===== config.mk =====
export PLATFORM = asap7
export DESIGN_NAME = uart_host_arbiter
export DESIGN_NICKNAME = d
export VERILOG_FILES = /design/src/rtl/uart_host_arbiter.sv
export SDC_FILE = /design/constraint.sdc
export NUM_CORES = 1
export LEC_CHECK = 0
export BUFFER_PORTS_ARGS = -buffer_cell BUFx2_ASAP7_75t_R
export CAP_MARGIN = 10
export CELL_PAD_IN_SITES_DETAIL_PLACEMENT = 1
export CELL_PAD_IN_SITES_GLOBAL_PLACEMENT = 1
export CORE_MARGIN = 1
export CORE_UTILIZATION = 40
export CORNER = TC
export DETAILED_ROUTE_END_ITERATION = 7
export PLACE_DENSITY = 0.93
export REMOVE_ABC_BUFFERS = 1
export SYNTH_ARGS = -nofsm -noshare
export SYNTH_HDL_FRONTEND = slang
export SYNTH_SLANG_ARGS = --single-unit

===== constraint.sdc =====
# times in ps, capacitances in fF
create_clock -name clk -period 690 [get_ports clk]
set_input_delay 207 -clock clk [delete_from_list [all_inputs] [get_ports clk]]
set_output_delay 207 -clock clk [all_outputs]
set_load 1 [all_outputs]

===== src/rtl/uart_host_arbiter.sv =====
// rtl/uart_host_arbiter.sv - round-robin TX / polled RX sequencer, sole master of the UART register port
// Optional RX draining is built only when UART_ARB_RX_POLL_EN is defined.
module uart_host_arbiter #(
    parameter int          NUM_REQ   = 4,
    parameter int          ID_W      = 2,
    parameter logic [7:0]  CTRL_ADDR = 8'd1,
    parameter logic [7:0]  BUF_ADDR  = 8'd2
) (
    input  logic                 clk,
    input  logic                 rst,
    input  logic [NUM_REQ-1:0]   req_valid,
    input  logic [8*NUM_REQ-1:0] req_data,
    output logic [NUM_REQ-1:0]   req_ready,
    output logic [7:0]           rx_data,
    output logic                 rx_valid,
    input  logic                 rx_ready,
    output logic [7:0]           u_addr,
    output logic [7:0]           u_din,
    output logic                 u_w_en,
    output logic                 u_r_en,
    input  logic [7:0]           u_dout,
    output logic [ID_W-1:0]      grant_id,
    output logic                 busy
);

    typedef enum logic [2:0] {
        IDLE,
        POLL_RD,
        POLL_WAIT,
`ifdef UART_ARB_RX_POLL_EN
        TX_WR,
        RX_RD,
        RX_WAIT
`else
        TX_WR
`endif
    } state_t;

    state_t          state;
    logic [ID_W-1:0] ptr;
    logic [ID_W-1:0] winner;
    logic [ID_W-1:0] ptr_next;
    logic [7:0]      win_data;
    logic            found;
    logic            any_req;
    logic            wake;
    logic            unused_in;

    assign any_req  = |req_valid;
    assign ptr_next = (int'(winner) == NUM_REQ - 1) ? '0 : winner + 1'b1;

`ifdef UART_ARB_RX_POLL_EN
    assign wake      = any_req || !rx_valid;
    assign unused_in = ^u_dout[7:2];
`else
    assign wake      = any_req;
    assign rx_data   = 8'h00;
    assign rx_valid  = 1'b0;
    assign unused_in = ^{u_dout[7:2], u_dout[0], rx_ready};
`endif

    // First valid requester at or above ptr, wrapping at NUM_REQ-1.
    always_comb begin
        logic [ID_W:0]   s;
        logic [ID_W-1:0] j;
        found    = 1'b0;
        winner   = ptr;
        win_data = 8'h00;
        s        = '0;
        j        = '0;
        for (int i = 0; i < NUM_REQ; i++) begin
            s = {1'b0, ptr} + (ID_W+1)'(i);
            if (s >= (ID_W+1)'(NUM_REQ))
                s = s - (ID_W+1)'(NUM_REQ);
            j = s[ID_W-1:0];
            if (!found && req_valid[j]) begin
                found    = 1'b1;
                winner   = j;
                win_data = req_data[{j, 3'b000} +: 8];
            end
        end
    end

    always_ff @(posedge clk) begin
        if (rst) begin
            state     <= IDLE;
            ptr       <= '0;
            req_ready <= '0;
            u_addr    <= '0;
            u_din     <= '0;
            u_w_en    <= 1'b0;
            u_r_en    <= 1'b0;
            grant_id  <= '0;
            busy      <= 1'b0;
`ifdef UART_ARB_RX_POLL_EN
            rx_data   <= '0;
            rx_valid  <= 1'b0;
`endif
        end else begin
            // Strobes and address are single-cycle; each state re-asserts what it needs.
            req_ready <= '0;
            u_addr    <= '0;
            u_w_en    <= 1'b0;
            u_r_en    <= 1'b0;
`ifdef UART_ARB_RX_POLL_EN
            if (rx_valid && rx_ready)
                rx_valid <= 1'b0;
`endif
            case (state)
                IDLE: begin
                    if (wake) begin
                        state  <= POLL_RD;
                        u_addr <= CTRL_ADDR;
                        u_r_en <= 1'b1;
                        busy   <= 1'b1;
                    end
                end
                POLL_RD: state <= POLL_WAIT;
                POLL_WAIT: begin
`ifdef UART_ARB_RX_POLL_EN
                    if (u_dout[0] && !rx_valid) begin
                        state  <= RX_RD;
                        u_addr <= BUF_ADDR;
                        u_r_en <= 1'b1;
                    end else
`endif
                    if (u_dout[1] && any_req) begin
                        state     <= TX_WR;
                        u_addr    <= BUF_ADDR;
                        u_din     <= win_data;
                        u_w_en    <= 1'b1;
                        req_ready <= NUM_REQ'(1) << winner;
                        grant_id  <= winner;
                        ptr       <= ptr_next;
                    end else begin
                        state <= IDLE;
                        busy  <= 1'b0;
                    end
                end
                TX_WR: begin
                    state <= IDLE;
                    busy  <= 1'b0;
                end
`ifdef UART_ARB_RX_POLL_EN
                RX_RD: state <= RX_WAIT;
                RX_WAIT: begin
                    rx_data  <= u_dout;
                    rx_valid <= 1'b1;
                    state    <= IDLE;
                    busy     <= 1'b0;
                end
`endif
                default: begin
                    state <= IDLE;
                    busy  <= 1'b0;
                end
            endcase
        end
    end

endmodule

* Yosys cells after proc, flatten, opt, wreduce, memory -nomap -nowiden *
Cells that the tools add are included.

storage, ports and cells
  bits in latches = 0
  bits of input ports = 47
  bits in read-only memories = 0
  bits in writable memories = 0
  bits in registers = 30
  memories kept = 0

operators by class
  equal/unequal tests = 5
  div/mod/pow operators = 0
  reduce and logical (&&, ||, !) cells = 14
  bitwise gates (word level) = 4
  shift operators = 5
  order comparisons = 8
  muxes and demuxes = 35
  $mul = 0
  $add $sub $neg = 8

operator list
  operator             number
  $shiftx 32x6->8      4
  $mux 8               4
  $mux 2               11
  $lt 2x3->1 const B   4
  $mux 1               12
  $ge 3x3->1 const B   3
  $pmux 3 s3           1
  $bmux 1 s2           4
  $sub 2x1->2 const B  4
  $add 2x2->3 const B  2
  $logic_and 1x1->1    4
  $ne 2x2->1 const B   2
  $not 1->1            4
  $pmux 2 s2           1
  $reduce_or 2->1      2
  $reduce_or 4->1      1
  $shl 1x2->4 const A  1
  $add 2x1->3 const B  1
  $eq 3x1->1 const B   1
  $eq 3x2->1 const B   1
  $ge 2x3->1 const B   1
  $logic_not 1->1      3
  $logic_not 3->1      1
  $mux 3               1
  other kinds (6)      6

* Depth between registers and ports, before layout *
Gate-level depths: netlist of the first run.

  word-level depth = 16
  gate-level depth with buffers = 7

* Worst setup path before layout of the first run *
OpenSTA, ideal clock, no wires.

  path kind = input to register
  from = input req_valid[1]
  to = register u_din[4]
  required time = 672.6 ps
  library setup time = 17.4 ps
  setup slack = 289.5 ps
  cell stages on the path = 7
  arrival = 383.1 ps
  path through = BUFx4f -> OR4x1 -> AND2x4 -> NAND3x1 -> BUFx3 -> AO21x1 -> OA21x2

on the way
  longest elaborated chain between the ends = 12
  elaborated cells on any way between the ends = 24
  classes of those cells = mux (15); reduce/logical (9)

ends and longest elaborated chain
  element                       line  source
  start: declaration            11    input logic [NUM_REQ-1:0] req_valid,
  $bmux 1 s2                    76    if (!found && req_valid[j]) begin
  $mux 1 (not written as such)  76
  $mux 1                        76
  $logic_not 1->1               76
  $logic_and 1x1->1             76
  $mux 1                        76
  $logic_not 1->1               76
  $logic_and 1x1->1             76
  $mux 1                        76
  $logic_not 1->1               76
  $logic_and 1x1->1             76
  $mux 8                        76
  end signal: assignment        130   u_din <= win_data;
  end: declaration              18    output logic [7:0] u_din,

Parallel ways exist; a longest one is shown, timed or not. The select of a mux whose other input is x is not followed.
A chain may end at the register's enable or synchronous reset.

* Worst setup path in the final report of the first run *
  from = register ptr[0]
  to = register u_din[6]

on the way
  longest elaborated chain between the ends = 14
  elaborated cells on any way between the ends = 40
  classes of those cells = add/sub (7); order compare (4); shift (4); mux (19); reduce/logical (6)

ends and longest elaborated chain
  element                                                               line  source
  start: declaration                                                    40    logic [ID_W-1:0] ptr;
  start signal: assignment                                              134   ptr <= ptr_next;
  parallel branches: the longest is 13 deep, another holds $add 2x1->3  --
  $mux 8 (*)                                                            76

Every way passes the cells marked *. The select of a mux whose other input is x is not followed.

==> results of run 1 <==
==> final cells by class <==
| class | instances | area (sq um) |
|---|---|---|
| multi-input cells | 150 | 15.1 |
| inverters | 27 | 1.20 |
| fillers | 485 | 32.6 |
| repair buffers | 58 | 4.24 |
| flip-flops and latches | 23 | 6.71 |
| well taps | 58 | 1.69 |
| tie cells | 15 | 0.656 |
| clock buffers | 4 | 0.423 |
==> metrics by stage <==
step / cells / hold slack [ps] / setup slack (ps)
after floorplan: 215 / 60.1 / 287
after global placement: 331 / 62.1 / 234
after detailed placement: 331 / 64.5 / 232
after CTS: 335 / 60.4 / 281
after global routing: 335 / 61.4 / 260
final: 335 / 60.4 / 284
==> layout by cell type (no fill, tap or decap) <==
| master | synthesis | layout |
|---|---|---|
| OA21x2 | 20 | 20 |
| OA211x2 | 6 | 6 |
| NOR2x2 | 1 | 1 |
| AND2x2 | 35 | 35 |
| INVx1 | 26 | 26 |
| AND2x4 | 1 | 1 |
| AND3x2 | 1 | 1 |
| AOI21x1 | 3 | 3 |
| NOR2x1 | 7 | 7 |
| XNOR2x2 | 1 | 1 |
| BUFx10 | 0 | 1 |
| AO21x1 | 44 | 44 |
| DFFHQNx1 | 23 | 23 |
| TIELOx1 | 1 | 15 |
| AND3x1 | 5 | 5 |
| AO32x1 | 2 | 2 |
| OAI22x1 | 2 | 2 |
| NAND3x1 | 1 | 1 |
| BUFx3 | 2 | 1 |
| INVx2 | 1 | 1 |
| OR2x2 | 2 | 2 |
| BUFx2 | 23 | 60 |
| OR4x1 | 1 | 1 |
| AO22x1 | 1 | 1 |
| AND4x2 | 1 | 1 |
| AO222x2 | 9 | 9 |
| OAI21x1 | 2 | 2 |
| NAND2x1 | 2 | 2 |
| OR3x1 | 3 | 3 |
==> flip-flops by register name (all words and copies together) (netlist names) <==
register / count
u_din: 8
req_ready: 4
grant_id: 2
ptr: 2
state: 2
u_addr: 2
busy: 1
u_r_en: 1
u_w_en: 1
==> power by group through the flow <==
stage          Clock (W)  Sequential (W)  Combinational (W)
4_1_cts        0.0000227       0.0000436          0.0000327
2_1_floorplan          0       0.0000451          0.0000233
5_1_grt        0.0000237       0.0000437          0.0000343
3_3_place_gp           0       0.0000453          0.0000321
6_report       0.0000224       0.0000436          0.0000325
3_5_place_dp           0       0.0000454          0.0000326
==> final timing paths <==
path / startpoint / endpoint / slack (ps)
worst min register to register: state[1]$_SDFFE_PP0P_ / u_addr[0]$_SDFF_PP0_ / 60
worst max-delay path: ptr[0]$_SDFFE_PP0P_ / u_din[6]$_SDFFE_PP0P_ / 284
worst max register to register: ptr[0]$_SDFFE_PP0P_ / u_din[6]$_SDFFE_PP0P_ / 284
worst min-delay path: state[1]$_SDFFE_PP0P_ / u_addr[0]$_SDFF_PP0_ / 60
==> cells by family (layout without fill, tap and decap cells) <==
logic type             after synthesis  after routing  synth area share
flip-flops                          23             23             0.258
XOR/XNOR                             1              1           0.00618
other                                1             15           0.00168
AO/OA/AOI/OAI                       89             89             0.362
buffers and inverters               59             89             0.160
AND/OR/NAND/NOR                     60             60             0.212
==> per-layer routing <==
layer,share of wire,global-route usage
M7,0,0
M6,0,0
M5,0.055,0.0216
M4,0.13,0.0410
M3,0.47,0.135
M2,0.34,0.128
==> critical path: cells and delay by family (launching register included) <==
family | cells | cell delay (ps)
buffers and inverters | 2 | 143
AO/OA/AOI/OAI | 3 | 98
flip-flops | 1 | 156
==> results.sh, run 1 <==
export IMPL_status="finished, final reports clean"
export IMPL_finalCriticalPeriod_ps=406
export IMPL_switching_share=0.280
export IMPL_async_reset_ff_frac=0
export IMPL_finalNetCount=325
export IMPL_grt_first_pass_wirelength_um=894
export IMPL_path_cells="INVx1, BUFx3, AO21x1, AO222x2, OA21x2"
export IMPL_slowest_stage="DFFHQNx1"
export IMPL_ys_top_cells_by_area="DFFHQNx1 (26%), AO21x1 (15%), AND2x2 (12%), OA21x2 (7.9%), BUFx2 (6.5%)"
export IMPL_ir_drop_v=0.000899
export IMPL_die_x_um=10.1
export IMPL_vias_per_cell=6.09
export IMPL_power_density_nw_per_um2=3290
export IMPL_drt_iter0_drc=63
export IMPL_critPathMaxStageDelay_ps=156
export IMPL_initial_utilization=0.415
export IMPL_drt_wl_total_um=545
export IMPL_final_util=0.479
export IMPL_post_cts_repair_setup_buffers=0
export IMPL_ys_ff_latch=23
export IMPL_grt_max_degree=42
export IMPL_grt_pass1_vias=2091
export IMPL_hold_path_class="reg2reg"
export IMPL_die_y_um=10.1
export IMPL_wl_m2_um=185
export IMPL_ant_nets=0
export IMPL_areaGrowthSynthToFinish_pct=15.4
export IMPL_cts_tree="built"
export IMPL_cp_end_kind="flop"
export IMPL_drive_gt1_frac=0.505
export IMPL_yosysWarnings=1
export IMPL_worstPathArrival_ps=455
export IMPL_start_kind="flop"
export IMPL_n_antenna_cell=0
export IMPL_yosys_area_top_type="DFFHQNx1"
export IMPL_synthTopCellsByCount="AO21x1 (44), AND2x2 (35), INVx1 (26)"
export IMPL_cts_buffer_depth=2
export IMPL_slew_viol_final=0
export IMPL_dp_hpwl_um=425
export IMPL_critPathKind="reg2reg"
export IMPL_synth_cells=233
export IMPL_tns_ps=0
export IMPL_core_sq_um=62.6
export IMPL_rsz0062_at_grt="false"
export IMPL_worst_clock_skew_ps=3.78
export IMPL_final_cell_area_sq_um=30.0
export IMPL_synth_seq_area_share=0.258
export IMPL_dr_wl_m3_um=258
export IMPL_drc=0
export IMPL_min_period_over_period=0.589
export IMPL_finalSetupViolations=0
export IMPL_path_max_fanout=41
export IMPL_power_frac_comb=0.330
export IMPL_power_total_w=0.0000985
export IMPL_synth_most_common_cell="AO21x1"
export IMPL_wl_per_cell_um=1.63
export IMPL_die_area_sq_um=101
export IMPL_cts_root_buf="BUFx2"
export IMPL_clockPowerShare=0.228
export IMPL_synth_top_area_share=0.258
export IMPL_route_m4_wl_um=70
export IMPL_cts_resized=0
export IMPL_grt_ovfl_total=0
export IMPL_dr_total_vias=2039
export IMPL_hold_violations=0
export IMPL_clkSlewWorstSetupHoldPaths_ps=39
export IMPL_gp_congestion=0.496
export IMPL_worstSkewPairLatency_ps=48
export IMPL_p_int_w=0.0000709
export IMPL_port_buffer_count=57
export IMPL_syn_area_sq_um=26.0
export IMPL_power_switching_w=0.0000276
export IMPL_p_leak_nw=25.4
export IMPL_numCtsBuffers=3
export IMPL_max_cap_violations=0
export IMPL_slew_limit_headroom=0.258
export IMPL_drtPass1Iterations=3
export IMPL_placementRows=29
export IMPL_worstMarginPinSlew_ps=238
export IMPL_grtUsageTotal=0.0668
export IMPL_ys_types=31
export IMPL_crit_required_ps=739
export IMPL_io_pins=81
export IMPL_whs_path_depth=1
export IMPL_clock_fmax_mhz=2460
export IMPL_cts_hold_buf=0
export IMPL_cts_sinks=23
export IMPL_h_tree_depth=1
export IMPL_seq_power_share=0.442
export IMPL_reg2regPathDepth=5
export IMPL_synthFlopType="DFFHQNx1"
export IMPL_placed_cell_area_sq_um=29.6
export IMPL_avgSynthCellArea_sq_um=0.111
(Power assumes the default switching activity.)
==> run 2, diff against run 1 <==
Settings changed: CORE_UTILIZATION 40 to 37, PLACE_DENSITY 0.93 to 0.87.
Clock period 690 ps to 410 ps, I/O delays scaled along.
==> results.sh, run 2 (synthesis gave the netlist of run 1 again) <==
export IMPL_path_cells="INVx1, BUFx3, AO21x1, AO222x2, OA21x2"
export IMPL_port_buffer_count=57
export IMPL_worstMarginPinSlew_ps=114
export IMPL_cts_tree="built"
export IMPL_p_leak_nw=25.8
export IMPL_startpoint="ptr[0]$_SDFFE_PP0P_"
export IMPL_reg2regPathDepth=5
export IMPL_slew_limit_headroom=0.644
export IMPL_start_kind="flop"
export IMPL_worstSkewPairLatency_ps=48
export IMPL_ant_nets=0
export IMPL_stdcell_count=339
export IMPL_final_common_cell="BUFx2"
export IMPL_min_from="grant_id[1]$_SDFFE_PP0P_"
export IMPL_finalNetCount=327
export IMPL_dp_hpwl_um=445
export IMPL_cts_hold_buf=0
export IMPL_path_max_fanout=27
export IMPL_critPathKind="reg2reg"
export IMPL_grt_max_degree=28
export IMPL_areaGrowthSynthToFinish_pct=16.3
export IMPL_max_cap_violations=0
export IMPL_rr_startpoint="ptr[0]$_SDFFE_PP0P_"
export IMPL_drt_wl_total_um=566
export IMPL_r2r_slack_ps=97
export IMPL_critPathMaxStageDelay_ps=102
export IMPL_dp_cells=335
export IMPL_die_y_um=10.4
export IMPL_cts_resized=0
export IMPL_grt_pass1_vias=2094
export IMPL_worstPathArrival_ps=363
export IMPL_drive_gt1_frac=0.509
export IMPL_drc=0
export IMPL_core_sq_um=67.4
export IMPL_grt_use_m2=0.128
export IMPL_hold_violations=0
export IMPL_finalCriticalPeriod_ps=313
export IMPL_die_x_um=10.4
export IMPL_top_usage_layer="M3"
export IMPL_grtUsageTotal=0.0640
export IMPL_gp_congestion=0.508
export IMPL_grtUsagem3=0.131
export IMPL_post_cts_repair_setup_buffers=0
export IMPL_whs_ps=60.3
export IMPL_clock_fmax_mhz=3190
export IMPL_r2r_end="u_din[6]$_SDFFE_PP0P_"
export IMPL_rsz0062_at_grt="false"
export IMPL_io_pins=81
export IMPL_placementRows=30
export IMPL_reg_largest_list="u_din: 8 flops, req_ready: 4 flops"
export IMPL_n_antenna_cell=0
export IMPL_cts_sinks=23
export IMPL_finalSetupViolations=0
export IMPL_tns_ps=0
export IMPL_drtPass1Iterations=3
export IMPL_drt_iter0_drc=33
export IMPL_dr_total_vias=2071
export IMPL_power_density_nw_per_um2=5500
export IMPL_layout_common_cells="BUFx2 (60), AO21x1 (44), AND2x2 (35), INVx1 (26), DFFHQNx1 (23)"
export IMPL_largest_register_ff_count=8
export IMPL_numCtsBuffers=3
export IMPL_wl_per_cell_um=1.67
export IMPL_grt_first_pass_wirelength_um=918
export IMPL_worstSetupEndpoint="u_din[6]$_SDFFE_PP0P_"
export IMPL_vias_per_cell=6.11
export IMPL_grtUsagem4=0.0331
export IMPL_cp_end_kind="flop"
export IMPL_largest_register="u_din"
export IMPL_slew_viol_final=0
export IMPL_clkSlewWorstSetupHoldPaths_ps=39
export IMPL_status="finished, final reports clean"
export IMPL_fillerInstances=520
export IMPL_crit_required_ps=460
export IMPL_initial_utilization=0.385
export IMPL_cts_root_buf="BUFx2"
export IMPL_cts_buffer_depth=2
export IMPL_grt_ovfl_total=0
export IMPL_worst_clock_skew_ps=3.71
export IMPL_ir_drop_v=0.00190
export IMPL_die_area_sq_um=108
export IMPL_min_period_over_period=0.763
export IMPL_hold_path_class="reg2reg"
export IMPL_slowest_stage="DFFHQNx1"
export IMPL_h_tree_depth=1
## run 2: changes by cell type in the layout (fill, tap and decap cells not counted)
cell	before	now
BUFx3	1	3
## run 2: metal layers
metal	vias to the layer above	wire length, um
M1	858	-
M7	-	0
M3	99	271
M4	33	47
M5	0	25
M2	1081	221
M6	0	0
## run 2: how the worst min path moves through the flow
stage | end | slack [ps] | cells past startpoint
floorplan | grant_id[1]$_SDFFE_PP0P_ | 60 | 2
global placement | grant_id[1]$_SDFFE_PP0P_ | 62 | 2
detailed placement | grant_id[1]$_SDFFE_PP0P_ | 63 | 2
CTS | grant_id[1]$_SDFFE_PP0P_ | 61 | 2
global route | u_addr[0]$_SDFF_PP0_ | 64 | 1
finish | grant_id[1]$_SDFFE_PP0P_ | 60 | 2
## run 2: area by class of cell
type	instances	area [sq um]	area share
clock buffer	4	0.423	0.0140
inverter	27	1.20	0.0396
multi-input combinational	150	15.1	0.499
sequential	23	6.71	0.222
tap	60	1.75	0.0579
tie	15	0.656	0.0217
timing repair buffer	60	4.42	0.146
## run 2: critical path: cells and delay by family (launching register included)
family	cells	cell delay (ps)
AOI/OAI and AO/OA	3	99
buffers and inverters	2	109
DFF	1	102
## run 2: where the power goes
part | leakage [nW] | internal (W) | switching [W]
Sequential | 5.10 | 0.0000703 | 0.00000228
Clock | 0.512 | 0.0000178 | 0.0000200
Combinational | 20.2 | 0.0000313 | 0.0000246
## run 2: per-stage QoR
stage,utilization,worst slack (ps),cell area (sq um),power [W]
2_1_floorplan,-,6.65,23.6,0.000115
3_3_place_gp,0.442,59.3,29.8,0.000131
3_5_place_dp,0.442,60.4,29.8,0.000132
4_1_cts,0.448,95.5,30.2,0.000168
5_1_grt,0.448,85.6,30.2,0.000171
6_report,0.448,97.0,30.2,0.000166
==> run 3, diff against run 2 <==
Settings changed: ABC_AREA set to 1, CORE_UTILIZATION 37 to 35, PLACE_DENSITY 0.87 to 0.83.
Clock period 410 ps to 270 ps, I/O delays scaled along.
==> results.sh, run 3 <==
export IMPL_finalCriticalPeriod_ps=322
export IMPL_start_kind="flop"
export IMPL_clkSlewWorstSetupHoldPaths_ps=41
export IMPL_drt_iter0_drc=31
export IMPL_hold_path_class="reg2reg"
export IMPL_syn_area_sq_um=33.0
export IMPL_hold_violations=0
export IMPL_path_max_fanout=5
export IMPL_numCtsBuffers=3
export IMPL_areaGrowthSynthToFinish_pct=29.5
export IMPL_worstMarginPinSlew_ps=111
export IMPL_path_cells="BUFx6f, XOR2x2, OAI21x1, NAND2x2, INVx3, OAI21x1, INVx2, NAND2x2, NAND2x2, INVx2, AND4x2"
export IMPL_grt_max_degree=37
export IMPL_power_switching_w=0.000226
export IMPL_reg_largest_list="u_din: 8 flops, req_ready: 4 flops"
export IMPL_finalNetCount=455
export IMPL_gp_congestion=0.517
export IMPL_critPathKind="reg2reg"
export IMPL_grt_first_pass_wirelength_um=1260
export IMPL_slowest_stage="DFFHQNx1"
export IMPL_status="finished, violations left"
export IMPL_p_int_w=0.000318
export IMPL_worstPathArrival_ps=360
export IMPL_grt_pass1_vias=2866
export IMPL_fillerInstances=691
export IMPL_final_common_cell="BUFx2"
export IMPL_switching_share=0.416
export IMPL_ys_types=29
export IMPL_ir_drop_v=0.00385
export IMPL_die_x_um=11.7
export IMPL_finalSetupViolations=16
export IMPL_io_pins=81
export IMPL_vias_per_cell=5.81
export IMPL_layout_setup_ws_ps=-52.4
export IMPL_whs_ps=60.1
export IMPL_synth_top_area_share=0.203
export IMPL_largest_register_ff_count=8
export IMPL_ys_top_cells_by_area="DFFHQNx1 (20%), AO21x1 (14%), AND2x2 (13%), AOI21x1 (9.5%), NOR2x1 (6.9%)"
export IMPL_cp_common_cell="NAND2x2"
export IMPL_port_buffer_count=57
export IMPL_synth_most_common_cell="AO21x1"
export IMPL_dr_total_vias=2772
export IMPL_die_area_sq_um=137
export IMPL_crit_required_ps=308
export IMPL_power_frac_comb=0.671
export IMPL_critPathMaxStageDelay_ps=78
export IMPL_pre_cts_ws_ps=-57.3
export IMPL_min_period_over_period=1.19
export IMPL_cp_end_kind="flop"
export IMPL_cts_sinks=23
export IMPL_die_y_um=11.7
export IMPL_cts_hold_buf=0
export IMPL_r2r_slack_ps=-52
export IMPL_h_tree_depth=1
export IMPL_yosysWarnings=1
export IMPL_wl_per_cell_um=1.60
export IMPL_p_leak_nw=38.2
export IMPL_clock_fmax_mhz=3100
export IMPL_cts_tree="built"
export IMPL_cts_buffer_depth=2
export IMPL_n_antenna_cell=0
export IMPL_layout_common_cells="BUFx2 (60), AO21x1 (51), AND2x2 (48), BUFx3 (43), INVx1 (37)"
export IMPL_slew_viol_final=0
export IMPL_ant_nets=0
export IMPL_synth_cells=312
export IMPL_slew_limit_headroom=0.654
export IMPL_drc=0
export IMPL_rsz0062_at_grt="true"
export IMPL_max_cap_violations=0
export IMPL_synthTopCellsByCount="AO21x1 (51), AND2x2 (48), INVx1 (38)"
export IMPL_drt_wl_total_um=762
export IMPL_drive_gt1_frac=0.457
export IMPL_seq_power_share=0.222
export IMPL_worstSkewPairLatency_ps=50
export IMPL_largest_register="u_din"
export IMPL_drtPass1Iterations=2
export IMPL_async_reset_ff_frac=0
export IMPL_synth_seq_area_share=0.203
export IMPL_cts_root_buf="BUFx2"
export IMPL_core_sq_um=91.3
export IMPL_grt_ovfl_total=0
export IMPL_worst_clock_skew_ps=5.27
export IMPL_placementRows=35
export IMPL_initial_utilization=0.362
export IMPL_violations="negative setup slack"
export IMPL_ys_ff_latch=23
export IMPL_dp_hpwl_um=617
export IMPL_yosys_area_top_type="DFFHQNx1"
export IMPL_avgSynthCellArea_sq_um=0.106
export IMPL_clockPowerShare=0.108
export IMPL_grtUsageTotal=0.0689
export IMPL_power_density_nw_per_um2=12700
export IMPL_synthFlopType="DFFHQNx1"
## run 3: cell type report
class	count	area, sq um	share of cell area
Multi-Input combinational cell	214	21.9	0.513
Tap cell	70	2.04	0.0477
Tie cell	15	0.656	0.0153
Clock buffer	4	0.423	0.00988
Timing Repair Buffer	107	8.94	0.209
Inverter	44	2.08	0.0487
Sequential cell	23	6.71	0.157
## run 3: power groups by stage
stage	Sequential, W	Combinational (W)	Clock [W]
2_1_floorplan	0.000130	0.000239	0
4_1_cts	0.000121	0.000353	0.0000591
5_1_grt	0.000121	0.000383	0.0000621
6_report	0.000121	0.000365	0.0000585
3_5_place_dp	0.000125	0.000334	0
3_3_place_gp	0.000125	0.000328	0
## run 3: worst paths after layout
| check | endpoint | cells after the start | startpoint |
|---|---|---|---|
| max | req_ready[3]$_SDFF_PP0_ | 11 | ptr[0]$_SDFFE_PP0P_ |
| min reg2reg | grant_id[0]$_SDFFE_PP0P_ | 1 | grant_id[0]$_SDFFE_PP0P_ |
| max reg2reg | req_ready[3]$_SDFF_PP0_ | 11 | ptr[0]$_SDFFE_PP0P_ |
| min | grant_id[0]$_SDFFE_PP0P_ | 1 | grant_id[0]$_SDFFE_PP0P_ |
## run 3: critical path: cells and delay by family (launching register included)
| family | cells | cell delay [ps] |
|---|---|---|
| simple gates | 4 | 88 |
| flops | 1 | 78 |
| buf+inv | 4 | 69 |
| compound gates | 2 | 37 |
| xor+xnor | 1 | 36 |
## run 3: kinds of logic after synthesis
family,Yosys count,synth area share
AO/OA/AOI/OAI,107,0.354
flip-flops,23,0.203
AND/OR/NAND/NOR,105,0.297
buffers and inverters,74,0.135
other,1,0.00132
XOR/XNOR,2,0.00971
## run 3: routing by layer
metal / vias up / wire [um] / GRT usage
M1: 1178 / - / -
M2: 1462 / 296 / 0.142
M3: 101 / 375 / 0.149
M4: 31 / 60 / 0.0265
M5: 0 / 30 / 0.0140
M6: 0 / 0 / 0
M7: - / 0 / 0
## run 3: metrics by stage
| step | power (W) | instance area, sq um | instances | TNS, ps | util |
|---|---|---|---|---|---|
| floorplan | 0.000369 | 31.2 | 296 | -3664 | - |
| global placement | 0.000453 | 40.8 | 459 | -786 | 0.447 |
| detailed placement | 0.000459 | 40.8 | 459 | -861 | 0.447 |
| CTS | 0.000533 | 42.4 | 473 | -622 | 0.464 |
| global route | 0.000567 | 42.8 | 477 | -885 | 0.468 |
| finish | 0.000544 | 42.8 | 477 | -702 | 0.468 |
## run 3: timing repair
| action | CTS | global route |
|---|---|---|
| gates resized for setup | 5 | 1 |
| setup buffers | 10 | 4 |
| pin swaps | 16 | 9 |
| gates cloned | 1 | 0 |
| endpoints found under the setup margin | 16 | 16 |
